[src/rtl/fib_scheduler_pkg.sv]
// Shared definitions for the fib core scheduler: FSM state encodings,
// default widths/limits and a small helper for sizing the run counter.
package fib_scheduler_pkg;

    localparam int DEF_DATA_W         = 32;
    localparam int DEF_TIMEOUT_CYCLES = 1000;

    localparam logic [1:0] ENC_IDLE = 2'd0;
    localparam logic [1:0] ENC_LOAD = 2'd1;
    localparam logic [1:0] ENC_RUN  = 2'd2;
    localparam logic [1:0] ENC_RESP = 2'd3;

    typedef enum logic [1:0] {
        ST_IDLE = ENC_IDLE,
        ST_LOAD = ENC_LOAD,
        ST_RUN  = ENC_RUN,
        ST_RESP = ENC_RESP
    } state_t;

    // Counter width able to hold TIMEOUT_CYCLES-1, never narrower than 1 bit.
    function automatic int cnt_width(input int cycles);
        int w;
        w = $clog2(cycles);
        return (w < 1) ? 1 : w;
    endfunction

endpackage

[src/rtl/fib_scheduler_rr_arbiter.sv]
// Combinational round-robin arbiter: picks the first asserted request at or
// after ptr, wrapping around, and reports it one-hot and as a binary index.
module rr_arbiter #(
    parameter int NUM_REQ = 4,
    parameter int IDX_W   = 2
) (
    input  logic [NUM_REQ-1:0] req,
    input  logic [IDX_W-1:0]   ptr,
    output logic [NUM_REQ-1:0] grant,
    output logic [IDX_W-1:0]   idx
);

    localparam int SEL_W = (NUM_REQ > 1) ? $clog2(NUM_REQ) : 1;

    logic             found;
    int               cand;
    logic [SEL_W-1:0] sel;

    // Cyclic scan starting at ptr; the first hit wins and masks the rest.
    always_comb begin
        grant = '0;
        idx   = '0;
        found = 1'b0;
        cand  = 0;
        sel   = '0;
        for (int off = 0; off < NUM_REQ; off++) begin
            cand = (int'(ptr) + off) % NUM_REQ;
            sel  = SEL_W'(cand);
            if (!found && req[sel]) begin
                grant[sel] = 1'b1;
                idx        = IDX_W'(cand);
                found      = 1'b1;
            end
        end
    end

endmodule

[src/rtl/fib_scheduler.sv]
// Shares one fib core between NUM_REQ requesters: round-robin accept, load n
// into the core, wait for its write strobe (or time out) and return the
// result tagged with the requester id. One request is in flight at a time.
module fib_scheduler
    import fib_scheduler_pkg::*;
#(
    parameter int NUM_REQ        = 4,
    parameter int ID_W           = 2,
    parameter int DATA_W         = DEF_DATA_W,
    parameter int TIMEOUT_CYCLES = DEF_TIMEOUT_CYCLES
) (
    input  logic                      clk,
    input  logic                      rst,
    input  logic [NUM_REQ-1:0]        req_valid,
    input  logic [NUM_REQ*DATA_W-1:0] req_n,
    output logic [NUM_REQ-1:0]        req_ready,
    output logic                      rsp_valid,
    input  logic                      rsp_ready,
    output logic [ID_W-1:0]           rsp_id,
    output logic [DATA_W-1:0]         rsp_data,
    output logic                      rsp_timeout,
    output logic                      core_rst,
    output logic [DATA_W-1:0]         core_data,
    input  logic                      core_wen,
    input  logic [DATA_W-1:0]         core_result
);

    localparam int CNT_W = cnt_width(TIMEOUT_CYCLES);
    localparam logic [CNT_W-1:0] CNT_LAST = CNT_W'(TIMEOUT_CYCLES - 1);

    state_t              state;
    logic [ID_W-1:0]     rr_ptr;
    logic [CNT_W-1:0]    cnt;
    logic [NUM_REQ-1:0]  arb_grant;
    logic [ID_W-1:0]     arb_idx;
    logic [DATA_W-1:0]   win_n;
    logic [ID_W-1:0]     next_ptr;

    rr_arbiter #(
        .NUM_REQ (NUM_REQ),
        .IDX_W   (ID_W)
    ) u_arb (
        .req   (req_valid),
        .ptr   (rr_ptr),
        .grant (arb_grant),
        .idx   (arb_idx)
    );

    // Winner's operand and the pointer slot just past the winner.
    always_comb begin
        win_n    = '0;
        next_ptr = '0;
        for (int i = 0; i < NUM_REQ; i++) begin
            if (arb_grant[i]) begin
                win_n    = req_n[i*DATA_W +: DATA_W];
                next_ptr = ID_W'((i + 1) % NUM_REQ);
            end
        end
    end

    // Grants are only offered while idle; the handshake completes on this edge.
    assign req_ready = (state == ST_IDLE) ? arb_grant : '0;

    // Scheduler FSM with registered core control and response outputs.
    always_ff @(posedge clk) begin
        if (rst) begin
            state       <= ST_IDLE;
            rr_ptr      <= '0;
            cnt         <= '0;
            rsp_valid   <= 1'b0;
            rsp_id      <= '0;
            rsp_data    <= '0;
            rsp_timeout <= 1'b0;
            core_rst    <= 1'b1;
            core_data   <= '0;
        end else begin
            case (state)
                ST_IDLE: begin
                    core_rst <= 1'b1;
                    if (|req_valid) begin
                        core_data <= win_n;
                        rsp_id    <= arb_idx;
                        rr_ptr    <= next_ptr;
                        state     <= ST_LOAD;
                    end
                end
                ST_LOAD: begin
                    cnt      <= '0;
                    core_rst <= 1'b0;
                    state    <= ST_RUN;
                end
                ST_RUN: begin
                    // A strobe in the last allowed cycle still counts as a result.
                    if (core_wen) begin
                        rsp_data    <= core_result;
                        rsp_timeout <= 1'b0;
                        rsp_valid   <= 1'b1;
                        core_rst    <= 1'b1;
                        state       <= ST_RESP;
                    end else if (cnt == CNT_LAST) begin
                        rsp_data    <= '0;
                        rsp_timeout <= 1'b1;
                        rsp_valid   <= 1'b1;
                        core_rst    <= 1'b1;
                        state       <= ST_RESP;
                    end else begin
                        cnt <= cnt + 1'b1;
                    end
                end
                ST_RESP: begin
                    if (rsp_ready) begin
                        rsp_valid <= 1'b0;
                        state     <= ST_IDLE;
                    end
                end
                default: state <= ST_IDLE;
            endcase
        end
    end

endmodule

[config.mk]
export PLATFORM = ihp-sg13g2
export DESIGN_NAME = fib_scheduler
export DESIGN_NICKNAME = d
export VERILOG_FILES = /design/src/rtl/fib_scheduler_pkg.sv /design/src/rtl/fib_scheduler_rr_arbiter.sv /design/src/rtl/fib_scheduler.sv
export SDC_FILE = /design/constraint.sdc
export NUM_CORES = 1
export LEC_CHECK = 0
export ABC_AREA = 0
export ABC_CLOCK_PERIOD_IN_PS = 2600
export BUFFER_PORTS_ARGS = -buffer_cell sg13g2_buf_4
export CORE_UTILIZATION = 52
export CTS_BUF_LIST = sg13g2_buf_4 sg13g2_buf_8 sg13g2_buf_16
export CTS_CLUSTER_DIAMETER = 60
export DETAILED_ROUTE_END_ITERATION = 12
export PLACE_DENSITY = 0.88
export SLEW_MARGIN = 0
export SYNTH_ARGS = -nofsm -noshare
export SYNTH_HDL_FRONTEND = slang
export SYNTH_HIERARCHICAL = 1
export SYNTH_SLANG_ARGS = --single-unit
[constraint.sdc]
create_clock -name clk -period 2.6 [get_ports clk]
set_input_delay 0.13 -clock clk [delete_from_list [all_inputs] [get_ports clk]]
set_output_delay 0.13 -clock clk [all_outputs]
set_load 0.005 [all_outputs]
# --- Word level (Yosys, flattened, before mapping) ---
# Index checks and enable logic that the tools add are counted.
word_totals:
  reg_bits: 83
  latchBits: 0
  mem_bits_rw: 0
  mem_bits_ro: 0
  in_bits: 168
  output_inout_bits: 73
  elab_cells: 107
  mem_count: 0
op_classes:
  addsub: 4
  n_mul: 0
  n_div: 0
  magnitude_cmp: 8
  n_eq_ne: 9
  shift: 0
  n_mux: 52
  bitwise: 3
  n_reduce_logical: 22
ops:
  columns: ["operator", "count"]
  rows:
  - ["$mux W32", 6]
  - ["$mux W2", 11]
  - ["$mux W10", 2]
  - ["$mux W4", 5]
  - ["$pmux W10 S2", 1]
  - ["$mux W1", 16]
  - ["$lt A2 B3 Y1 const B", 4]
  - ["$or A4 B4 Y4", 3]
  - ["$add A10 B1 Y10 const B", 1]
  - ["$eq A10 B10 Y1 const B", 1]
  - ["$reduce_and A3 Y1", 3]
  - ["$bmux W1 S2", 4]
  - ["$demux W1 S2", 4]
  - ["$ge A2 B1 Y1 const B", 4]
  - ["$pmux W2 S4", 1]
  - ["$logic_and A1 B1 Y1", 7]
  - ["$ne A2 B2 Y1 const B", 3]
  - ["$reduce_and A2 Y1", 3]
  - ["$reduce_bool A2 Y1", 3]
  - ["$add A2 B2 Y2 const B", 2]
  - ["$eq A2 B2 Y1 const B", 2]
  - ["$reduce_or A4 Y1", 1]
  - ["$logic_not A1 Y1", 3]
  - ["$ne A3 B3 Y1 const B", 1]
  - ["other kinds (7)", 7]

# --- Logic depth before layout (Yosys ltp) ---
# Gate-level depths: netlist of run 1.
logic_depth:
  ltp_word: 16
  mapped_depth: 12
  mapped_depth_nobuf: 8

# --- Cells and area by module ---
# The synthesis of run 1 kept the hierarchy.
by_module_without_submodules:
  columns: ["module", "n_inst", "cells_per_inst", "area_per_inst_um2", "seq_area_each_um2"]
  rows:
  - ["fib_scheduler", 1, 492, 7962.2, 4066.1]
  - ["rr_arbiter", 1, 31, 326.5, 0.0]

# --- Worst setup path before layout of run 1 ---
# No wires, ideal clock.
synth_timing:
  path_kind: "reg2reg"
  start: "register rr_ptr[0]"
  end: "register core_data[0]"
  setup_time_ns: 0.128
  arrival_ns: 1.191
  required_time_ns: 2.472
  setup_slack_ns: 1.281
  stages_incl_launch_ff: 12
  n_path_buf: 3
  period_less_slack_ns: 1.319
  path_cell_list: "dfrbpq_1 > nor2b_2 > o21ai_1 > a21oi_1 > buf_1 > nor2b_1 > buf_2 > buf_2 > a221oi_1 > nor3_1 > a21oi_1 > a21oi_1"
synth_via:
  elab_cells_between_ends: 51
  classes_between: "add/sub: 3; order compare: 8; mux: 27; bitwise: 3; reduce/logical: 10"
synth_rtl:
  columns: ["item", "line", "text"]
  rows:
  - ["start: declaration", "fib_scheduler.sv:32", "logic [ID_W-1:0] rr_ptr;"]
  - ["start signal: assignment", "fib_scheduler.sv:83", "rr_ptr <= next_ptr;"]
  - ["branches (longest 11 deep; another with $lt A2 B3 Y1)", null, null]
  - ["$mux W4 (*)", "fib_scheduler_rr_arbiter.sv:29", "if (!found && req[sel]) begin"]
  - ["via arb_grant[1]", "fib_scheduler.sv:34", "logic [NUM_REQ-1:0] arb_grant;"]
  - ["$mux W32 (*) (3 in series)", "fib_scheduler.sv:54", "if (arb_grant[i]) begin"]
  - ["end signal: assignment", "fib_scheduler.sv:81", "core_data <= win_n;"]
  - ["end: declaration", "fib_scheduler.sv:23", "output logic [DATA_W-1:0] core_data,"]
# Mark *: on every way through the listed nets, which the timed path passes. The select of a mux whose other input is x is not followed.
# A chain may end at the register's enable or synchronous reset.

# --- Final worst setup path of run 1 ---
layout_timing:
  start: "register rr_ptr[0]"
  end: "register core_data[25]"
# The elaborated chain is that of the path after synthesis.

==> metrics.md, run 1 <==
| Metric | Value |
|---|---|
| Crit share post-route | 0.9637 |
| P_leak | about 250 nW |
| Skew-Pair Late Insertion Delay | 0.47 ns |
| Design Area, Final | 0.01475 mm² |
| Layout Area Growth over Synthesis | 77.92% |
| Max IR drop VDD | ~6.6 mV |
| Total Wirelength | 35060 µm |
| Area of the multi-input gates | 0.003614 mm² |
| Hold crit path type | in2reg |
| Cts bufs inserted | 17 |
| Final hold slack | 0.03439 ns |
| Gr usage total | 0.1822 |
| Storage cell area | 0.004066 mm² |
| Failing checks | max-fanout violations |
| DRT iter0 DRCs | 542 |
| DR vias/cell | between 6 and 7 |
| CTS tree | done |
| I/O pins | around 240 |
| Metal4 WL post-DR | 4086 µm |
| Netlist Area Pre-Place | 0.008290 mm² |
| Worst-Margin Slew | 0.4656 ns |
| Worst Skew | about 0.016 ns |
| Seq cells post-synth | 83 |
| Register area share after synthesis | 0.4906 |
| Fin crit period | 2.505 ns |
| Placement Setup Slack | about 0.57 ns |
| WL/cell | approximately 36 µm |
| Fin util | 0.9402 |
| Syn_area_per_cell | approximately 16 µm² |
| Drc violations | 0 |
| Final hold vios | 0 |
| CP endpoint kind | flip-flop |
| Initial antenna violation count | 0 |
| Max-capacitance violation count | 0 |
| Die Ht | about 160 µm |
| Clk sinks | 83 |
| Distinct cells, synth | 31 |
| Post-Place Cells | 855 |
| Routed length on Metal2 | 17000 µm |
| Nets | 1142 |
| Setup Viol. Count Final | 0 |
| Htree depth | 4 |
| Cells after synthesis | 523 |
| Detailed placement HPWL | 19930 µm |
| Vias in the first global route | 6352 |
| Clk pin slew, worst setup/hold paths | approximately 0.040 ns |
| Antenna Diode Count | 0 |
| Buffers added on ports | 240 |
| Rel. slew slack | 0.8143 |
| CP Launch Type | flip-flop |
| Layout cell share with drive strength beyond 1 | 0.2741 |
| CP Data Arrival Time | between 2 and 3 ns |
| Die Width | 161.3 µm |
| CP Class | reg2reg |
| Die area | 0.02600 mm² |
| Largest net degree at the start of global routing | 17 |
| Fmax | ~400 MHz |
| Placed Area | 0.01229 mm² |
| DR WL Metal3 | around 14000 µm |
| Initial core utilization | 0.5285 |
| Status | finished, violations left |
| Pins over their fanout limit | 1 |
| Core area | 0.01569 mm² |
| Global-route wire length before repair | 51900 µm |
| # rows | 33 |
| Setup TNS | 0 ns |
| RSZ-0062 raised after global routing | no |
| Most frequent cells in the layout | 241 x buf_4, 100 x dlygate4sd3_1, 83 x a21oi_1, 83 x dfrbpq_1, 83 x tiehi |
| Final-layout fill cell count | 301 |
| Power Density | 296.9 mW/mm² |
| Worst-path fanout max | 8 |
| Final slew viol count | 0 |
| Final cell count without fillers | 985 |
| Antenna Nets Post-Route | 0 |
| Vias | 6571 |
| Final setup margin | 0.09450 ns |
| CP startpoint | rr_ptr[0] |
| Commonest non-fill, non-tap cell in the layout | buf_4 |
| RR Startpoint | rr_ptr[0] |
| Root Buffer | buf_4 |
| Design Power | 4.378 mW |
| CP required | 2.93 ns |
| Gpl congestion | around 0.68 |
| Warnings from Yosys | 4 |
| GRT overflow | 0 |
| Worst hold start | req_n[80] |
| Drt pass-1 iters | 5 |
| TAP cells | 0 |
| CTS max path bufs | 2 |
-- worst max-delay path, cell delays in order (launching register included) --
cell and delay, ns:
dfrbpq_1 0.25, buf_1 0.18, nor2b_2 0.17, o21ai_1 0.09
a21oi_2 0.20, buf_2 0.20, buf_1 0.19, buf_1 0.21
a221oi_1 0.13, nor3_1 0.19, a21oi_1 0.09, dlygate4sd3_1 0.41
a21oi_1 0.07
-- kinds of logic (layout without fill, tap and decap cells) --
logic type	count (synthesis)	after routing	synth area share
buf+inv	67	447	0.07377
flops	83	83	0.4906
compound gates	199	199	0.2487
other cells	1	83	0.0008756
mux	4	4	0.008756
xor+xnor	1	1	0.001751
simple gates	168	168	0.1756
-- registers in the layout, indices dropped and copies added (netlist names), 2 cells and up --
register   flops
state          2
rr_ptr         2
rsp_id         2
rsp_data      32
core_data     32
cnt           10
-- path summary, 6_finish.rpt --
path / to / slack (ns) / depth (start not counted)
max: core_data[25] / 0.09 / 12
min: core_data[16] / 0.03 / 5
max reg2reg: core_data[25] / 0.09 / 12
min reg2reg: cnt[8] / 0.31 / 2
-- area by class of cell --
class	instances	area share
clock buffers	17	0.05019
clock inverters	13	0.004798
inverters	14	0.005290
multi-input cells	372	0.2450
flip-flops and latches	83	0.2757
tie cells	83	0.04084
repair buffers	403	0.3782
-- per-layer routing --
metal | vias up | part of all wire | track usage
Metal5 | - | 0.0019 | 0.0005441
Metal4 | 8 | 0.12 | 0.02762
Metal3 | 571 | 0.40 | 0.2408
Metal2 | 3189 | 0.48 | 0.4939
Metal1 | 2803 | - | -
-- cells in the mapped netlist (all sizes together) --
library cell  count  share of area
a22oi            34          0.045
tiehi             1        0.00088
xnor2             1         0.0018
a21oi            84          0.092
buf              53          0.064
o21ai            44          0.048
nand2b            2         0.0022
dfrbpq           83           0.49
and2              7         0.0077
nor2             48          0.042
a21o              3         0.0046
and4              1         0.0018
nand3             6         0.0066
nor3             42          0.046
inv              14         0.0094
nand2            15          0.013
nand4             1         0.0013
nor4              3         0.0053
or2               3         0.0037
a221oi           34          0.060
nor2b            40          0.046
mux2              4         0.0088
-- what timing repair did --
action / CTS / global route
setup buffers: 0 / 0
gates resized for setup: 0 / 3
hold buffers: 100 / 0
setup endpoints to repair: 0 / 16
endpoints found under the hold margin: 74 / 0
-- where the power goes --
part	internal [mW]	total, mW	switching [mW]
clock	0.956	1.42	0.462
sequential	1.89	1.95	0.0642
combinational	0.549	1.01	0.460
Power figures use the tool's default switching activity.
==> inputs of run 2 (changes only) <==
--- a/config.mk
+++ b/config.mk
@@ -7,12 +7,13 @@
 export LEC_CHECK = 0
 export ABC_AREA = 0
 export ABC_CLOCK_PERIOD_IN_PS = 2600
-export BUFFER_PORTS_ARGS = -buffer_cell sg13g2_buf_4
-export CORE_UTILIZATION = 52
+export CORE_UTILIZATION = 62
 export CTS_BUF_LIST = sg13g2_buf_4 sg13g2_buf_8 sg13g2_buf_16
 export CTS_CLUSTER_DIAMETER = 60
 export DETAILED_ROUTE_END_ITERATION = 12
-export PLACE_DENSITY = 0.88
+export DONT_BUFFER_PORTS = 1
+export PLACE_DENSITY = 0.81
+export RECOVER_POWER = 100
 export SLEW_MARGIN = 0
 export SYNTH_ARGS = -nofsm -noshare
 export SYNTH_HDL_FRONTEND = slang
==> metrics.md, run 2 (synthesis results as in run 1) <==
| Metric | Value |
|---|---|
| GRT overflow | 0 |
| Detailed placement HPWL | 15970 µm |
| Rel. slew slack | 0.8101 |
| Die Width | 150.6 µm |
| Hold crit path type | in2reg |
| Top Registers | core_data (32), rsp_data (32), cnt (10) |
| Post-Place Cells | 609 |
| Max IR drop VDD | 8.542 mV |
| Slowest cell on crit path | dlygate4sd3_1 |
| Fmax | ~410 MHz |
| Max-capacitance violation count | 0 |
| Total Wirelength | 26220 µm |
| Final cell count without fillers | 753 |
| Gpl congestion | 0.6474 |
| Drc violations | 0 |
| Die Ht | 150.6 µm |
| Antenna Nets Post-Route | 0 |
| DRT iter0 DRCs | 576 |
| Setup TNS | 0 ns |
| CP endpoint kind | flip-flop |
| Skew-Pair Late Insertion Delay | 0.46 ns |
| Crit path cell chain | buf_1 -> nor2b_2 -> a21oi_1 -> a21oi_1 -> buf_1 -> buf_1 -> buf_1 -> a221oi_1 -> nor3_1 -> a21oi_1 -> dlygate4sd3_1 -> a21oi_1 |
| Fin crit period | approximately 2.5 ns |
| Initial core utilization | 0.6346 |
| RSZ-0062 raised after global routing | no |
| Layout cell share with drive strength beyond 1 | 0.03320 |
| WL/cell | 34.82 µm |
| CP required | 2.92 ns |
| Layout Area Growth over Synthesis | 36.94% |
| Cts bufs inserted | 17 |
| Clk pin slew, worst setup/hold paths | 0.04 ns |
| Largest net degree at the start of global routing | 46 |
| Vias | approximately 5.3k |
| Setup Buffers After CTS | 0 |
| Global-route wire length before repair | around 37000 µm |
| Worst-Margin Slew | 0.4761 ns |
| Core area | roughly 0.013 mm² |
| CP Launch Type | flip-flop |
| Status | finished, violations left |
| # rows | 30 |
| Worst Skew | 0.009831 ns |
| Die area | 0.02269 mm² |
| Root Buffer | buf_4 |
| CTS tree | done |
| CP Class | reg2reg |
| DR vias/cell | 7.046 |
| P_leak | between 200 and 250 nW |
| Power Density | 355.2 mW/mm² |
| Setup Viol. Count Final | 0 |
| Pins over their fanout limit | 1 |
| Final hold vios | 0 |
| Vias in the first global route | around 4.8k |
| Worst-path fanout max | 8 |
| Antenna Diode Count | 0 |
| Htree depth | 4 |
| Clk sinks | 83 |
| I/O pins | around 240 |
| CP Data Arrival Time | about 2.8 ns |
| Crit share post-route | 0.9447 |
| Most frequent cells in the layout | 106 x dlygate4sd3_1, 84 x a21oi_1, 83 x dfrbpq_1, 83 x tiehi, 64 x buf_1 |
| Buffers added on ports | 0 |
| Max incr delay on CP | roughly 0.42 ns |
| Initial antenna violation count | 0 |
| Commonest non-fill, non-tap cell in the layout | dlygate4sd3_1 |
| Final slew viol count | 0 |
| Nets | around 900 |
| Drt pass-1 iters | 5 |
| Gr usage total | 0.1479 |
| Failing checks | max-fanout violations |
| TAP cells | 0 |
| CTS max path bufs | 2 |
## run 2: changes by cell type in the layout (fill, tap and decap cells not counted), sizes merged
cell / delta
dlygate4sd3: +6
buf: -238
## run 2: repair_timing
item / in CTS / in global routing
hold buffers: 106 / 0
endpoints found under the setup margin: 0 / 8
gates resized for setup: 0 / 2
endpoints found under the hold margin: 77 / 0
## run 2: final timing paths
check        startpoint            end  slack, ns  cells after the start
min reg2reg      cnt[8]         cnt[8]       0.33                      2
max reg2reg   rr_ptr[0]  core_data[10]       0.14                     12
max           rr_ptr[0]  core_data[10]       0.14                     12
min            core_wen      rsp_valid       0.06                      2
## run 2: critical path: cells and delay by family (launching register included)
kind / cells / cell delay (ns)
flops: 1 / 0.20
buf+inv: 5 / 1.11
compound gates: 5 / 0.66
simple gates: 2 / 0.37
## run 2: layout make-up
| cell class | instances | area (µm²) |
|---|---|---|
| tie cells | 83 | 602.4 |
| multi-input cells | 372 | 3591 |
| clock inverters | 13 | 70.76 |
| repair buffers | 171 | 2205 |
| clock buffers | 17 | 740.3 |
| flip-flops and latches | 83 | 4066 |
| inverters | 14 | 78.02 |
| fillers | 392 | 1711 |
## run 2: power breakdown
part | internal, mW | switching, mW
Combinational | 0.337 | 0.332
Sequential | 1.89 | 0.0791
Clock | 0.953 | 0.442
## run 2: routing by layer
metal,routed length (µm),vias to the layer above,track usage
Metal3,9871,429,0.1892
Metal2,13530,2533,0.4170
Metal5,4,-,0
Metal4,2812,2,0.01386
Metal1,-,2342,-
## run 2: through the flow
| stage | total power [mW] | utilization | instance area (µm²) | hold slack, ns | setup WS [ns] |
|---|---|---|---|---|---|
| finish | 4.032 | 0.8690 | 11350 | 0.05714 | 0.1438 |
| global route | 4.166 | 0.8690 | 11350 | 0.04700 | 0.03765 |
| CTS | 3.966 | 0.8656 | 11310 | 0.02095 | 0.2270 |
| detailed placement | 2.394 | 0.6710 | 8765 | 0.2063 | 0.6290 |
| global placement | 2.375 | 0.6710 | 8765 | 0.2020 | 0.8072 |
| floorplan | 2.302 | - | 8885 | 0.2584 | 1.281 |
==> inputs of run 3 (changes only) <==
==> constraint.sdc (replaced) <==
create_clock -name clk -period 2.6 [get_ports clk]
set_input_delay 0.65 -clock clk [delete_from_list [all_inputs] [get_ports clk]]
set_output_delay 0.65 -clock clk [all_outputs]
set_load 0.005 [all_outputs]
==> metrics.md, run 3 (synthesis results as in run 1) <==
| Metric | Value |
|---|---|
| Final hold vios | 0 |
| Drt pass-1 iters | 4 |
| Clk pin slew, worst setup/hold paths | 0.04 ns |
| Die area | 0.02269 mm² |
| Top Registers | core_data (32), rsp_data (32), cnt (10) |
| TAP cells | 0 |
| Htree depth | 4 |
| Fmax | 441.1 MHz |
| Layout cell share with drive strength beyond 1 | 0.03416 |
| WL/cell | 31.49 µm |
| Hold Path Stages | 1 |
| Sw Pwr | 757.5 µW |
| Cts bufs inserted | 17 |
| Final setup margin | 0.3327 ns |
| Detailed placement HPWL | 16220 µm |
| Failing checks | max-fanout violations |
| Area of the multi-input gates | between 0.003 and 0.004 mm² |
| RSZ-0062 raised after global routing | no |
| Combinational share of power | 0.113 |
| Placed Area | about 0.0088 mm² |
| Power Density | 392.0 mW/mm² |
| Core area | approximately 0.013 mm² |
| Setup Viol. Count Final | 0 |
| Pins over their fanout limit | 1 |
| Final slew viol count | 0 |
| CP Data Arrival Time | between 1.5 and 2 ns |
| Final-layout fill cell count | 577 |
| Nets | between 800 and 900 |
| CP endpoint kind | primary output |
| Worst R2R Path Depth | 11 |
| Vias | between 4k and 5k |
| Die Ht | 150.6 µm |
| Antenna Diode Count | 0 |
| Worst Skew | between 0.006 and 0.007 ns |
| Cts repair resizes | 0 |
| Setup Buffers After CTS | 0 |
| Vias in the first global route | 4203 |
| CTS tree | done |
| Total Wirelength | 20280 µm |
| Global-route wire length before repair | 30230 µm |
| Switch share | 0.2015 |
| DR vias/cell | 6.679 |
| # rows | 30 |
| Gpl congestion | 0.6515 |
| Internal power | 3.002 mW |
| Root Buffer | buf_4 |
| CTS max path bufs | 2 |
| Layout Area Growth over Synthesis | 15.69% |
| Worst-path fanout max | 8 |
| Skew-Pair Late Insertion Delay | 0.45 ns |
| Storage cell area | 0.004066 mm² |
| Max IR drop VDD | 4.011 mV |
| I/O pins | 241 |
| Crit share post-route | 0.8720 |
| Commonest non-fill, non-tap cell in the layout | a21oi_1 |
| Clk pwr share | 0.365 |
| Antenna Nets Post-Route | 0 |
| Largest net degree at the start of global routing | 46 |
| CP Launch Type | flip-flop |
| Hold buffers post-CTS | 0 |
| Setup TNS | 0 ns |
| Sequential power share | 0.523 |
| GRT overflow | 0 |
| Final hold slack | 0.2497 ns |
| Rel. slew slack | 0.8067 |
| Initial core utilization | 0.6346 |
| CP Class | reg2out |
| Most frequent cells in the layout | 84 x a21oi_1, 83 x dfrbpq_1, 83 x tiehi |
| Die Width | 150.6 µm |
| Drc violations | 0 |
| Gr usage total | 0.1196 |
| Status | finished, violations left |
| Clk sinks | between 80 and 90 |
| DRT iter0 DRCs | about 310 |
| Max-capacitance violation count | 0 |
| Hold crit path type | in2reg |
| Placement Setup Slack | between 0.5 and 0.6 ns |
| Design Area, Final | 0.009591 mm² |
| Design Power | 3.760 mW |
| Worst-Margin Slew | around 0.48 ns |
| Fin crit period | between 2 and 2.5 ns |
| CP required | ~2 ns |
| Buffers added on ports | 0 |
| P_leak | approximately 270 nW |
| Initial antenna violation count | 0 |
-- run 3: final timing paths --
check | startpoint | slack (ns) | to
worst max-delay path | rr_ptr[0] | 0.33 | req_ready[2]
worst min-delay path | rst | 0.25 | rsp_id[1]
worst max register to register | rr_ptr[0] | 0.56 | core_data[25]
worst min register to register | cnt[8] | 0.30 | cnt[8]
-- run 3: routing by layer --
metal	global-route usage	wire length (µm)
Metal4	0.003669	729
Metal5	0	20
Metal2	0.3190	11140
Metal3	0.1730	8388
-- run 3: stage by stage --
| stage | util | cells |
|---|---|---|
| floorplan | - | 605 |
| global placement | 0.6753 | 614 |
| detailed placement | 0.6753 | 614 |
| CTS | 0.7374 | 644 |
| global route | 0.7342 | 644 |
| finish | 0.7342 | 644 |
-- run 3: power groups by stage --
stage | registers, mW | logic (mW) | clock network [mW]
finish | 1.96 | 0.424 | 1.37
global route | 1.98 | 0.478 | 1.44
floorplan | 1.95 | 0.355 | 0
detailed placement | 1.99 | 0.416 | 0
CTS | 1.97 | 0.422 | 1.39
global placement | 1.98 | 0.397 | 0
-- run 3: area by class of cell --
| type | count | share of cell area |
|---|---|---|
| Clock buffer | 17 | 0.07718 |
| Timing Repair Buffer | 62 | 0.04692 |
| Sequential cell | 83 | 0.4239 |
| Clock inverter | 13 | 0.007378 |
| Tie cell | 83 | 0.06281 |
| Inverter | 14 | 0.008135 |
| Multi-Input combinational cell | 372 | 0.3736 |
-- run 3: worst max-delay path: stages, from the launching register on --
cell	delay [ns]
dfrbpq_1	0.20
buf_1	0.18
nor2b_1	0.20
a21oi_1	0.10
a21oi_1	0.31
and2_1	0.19
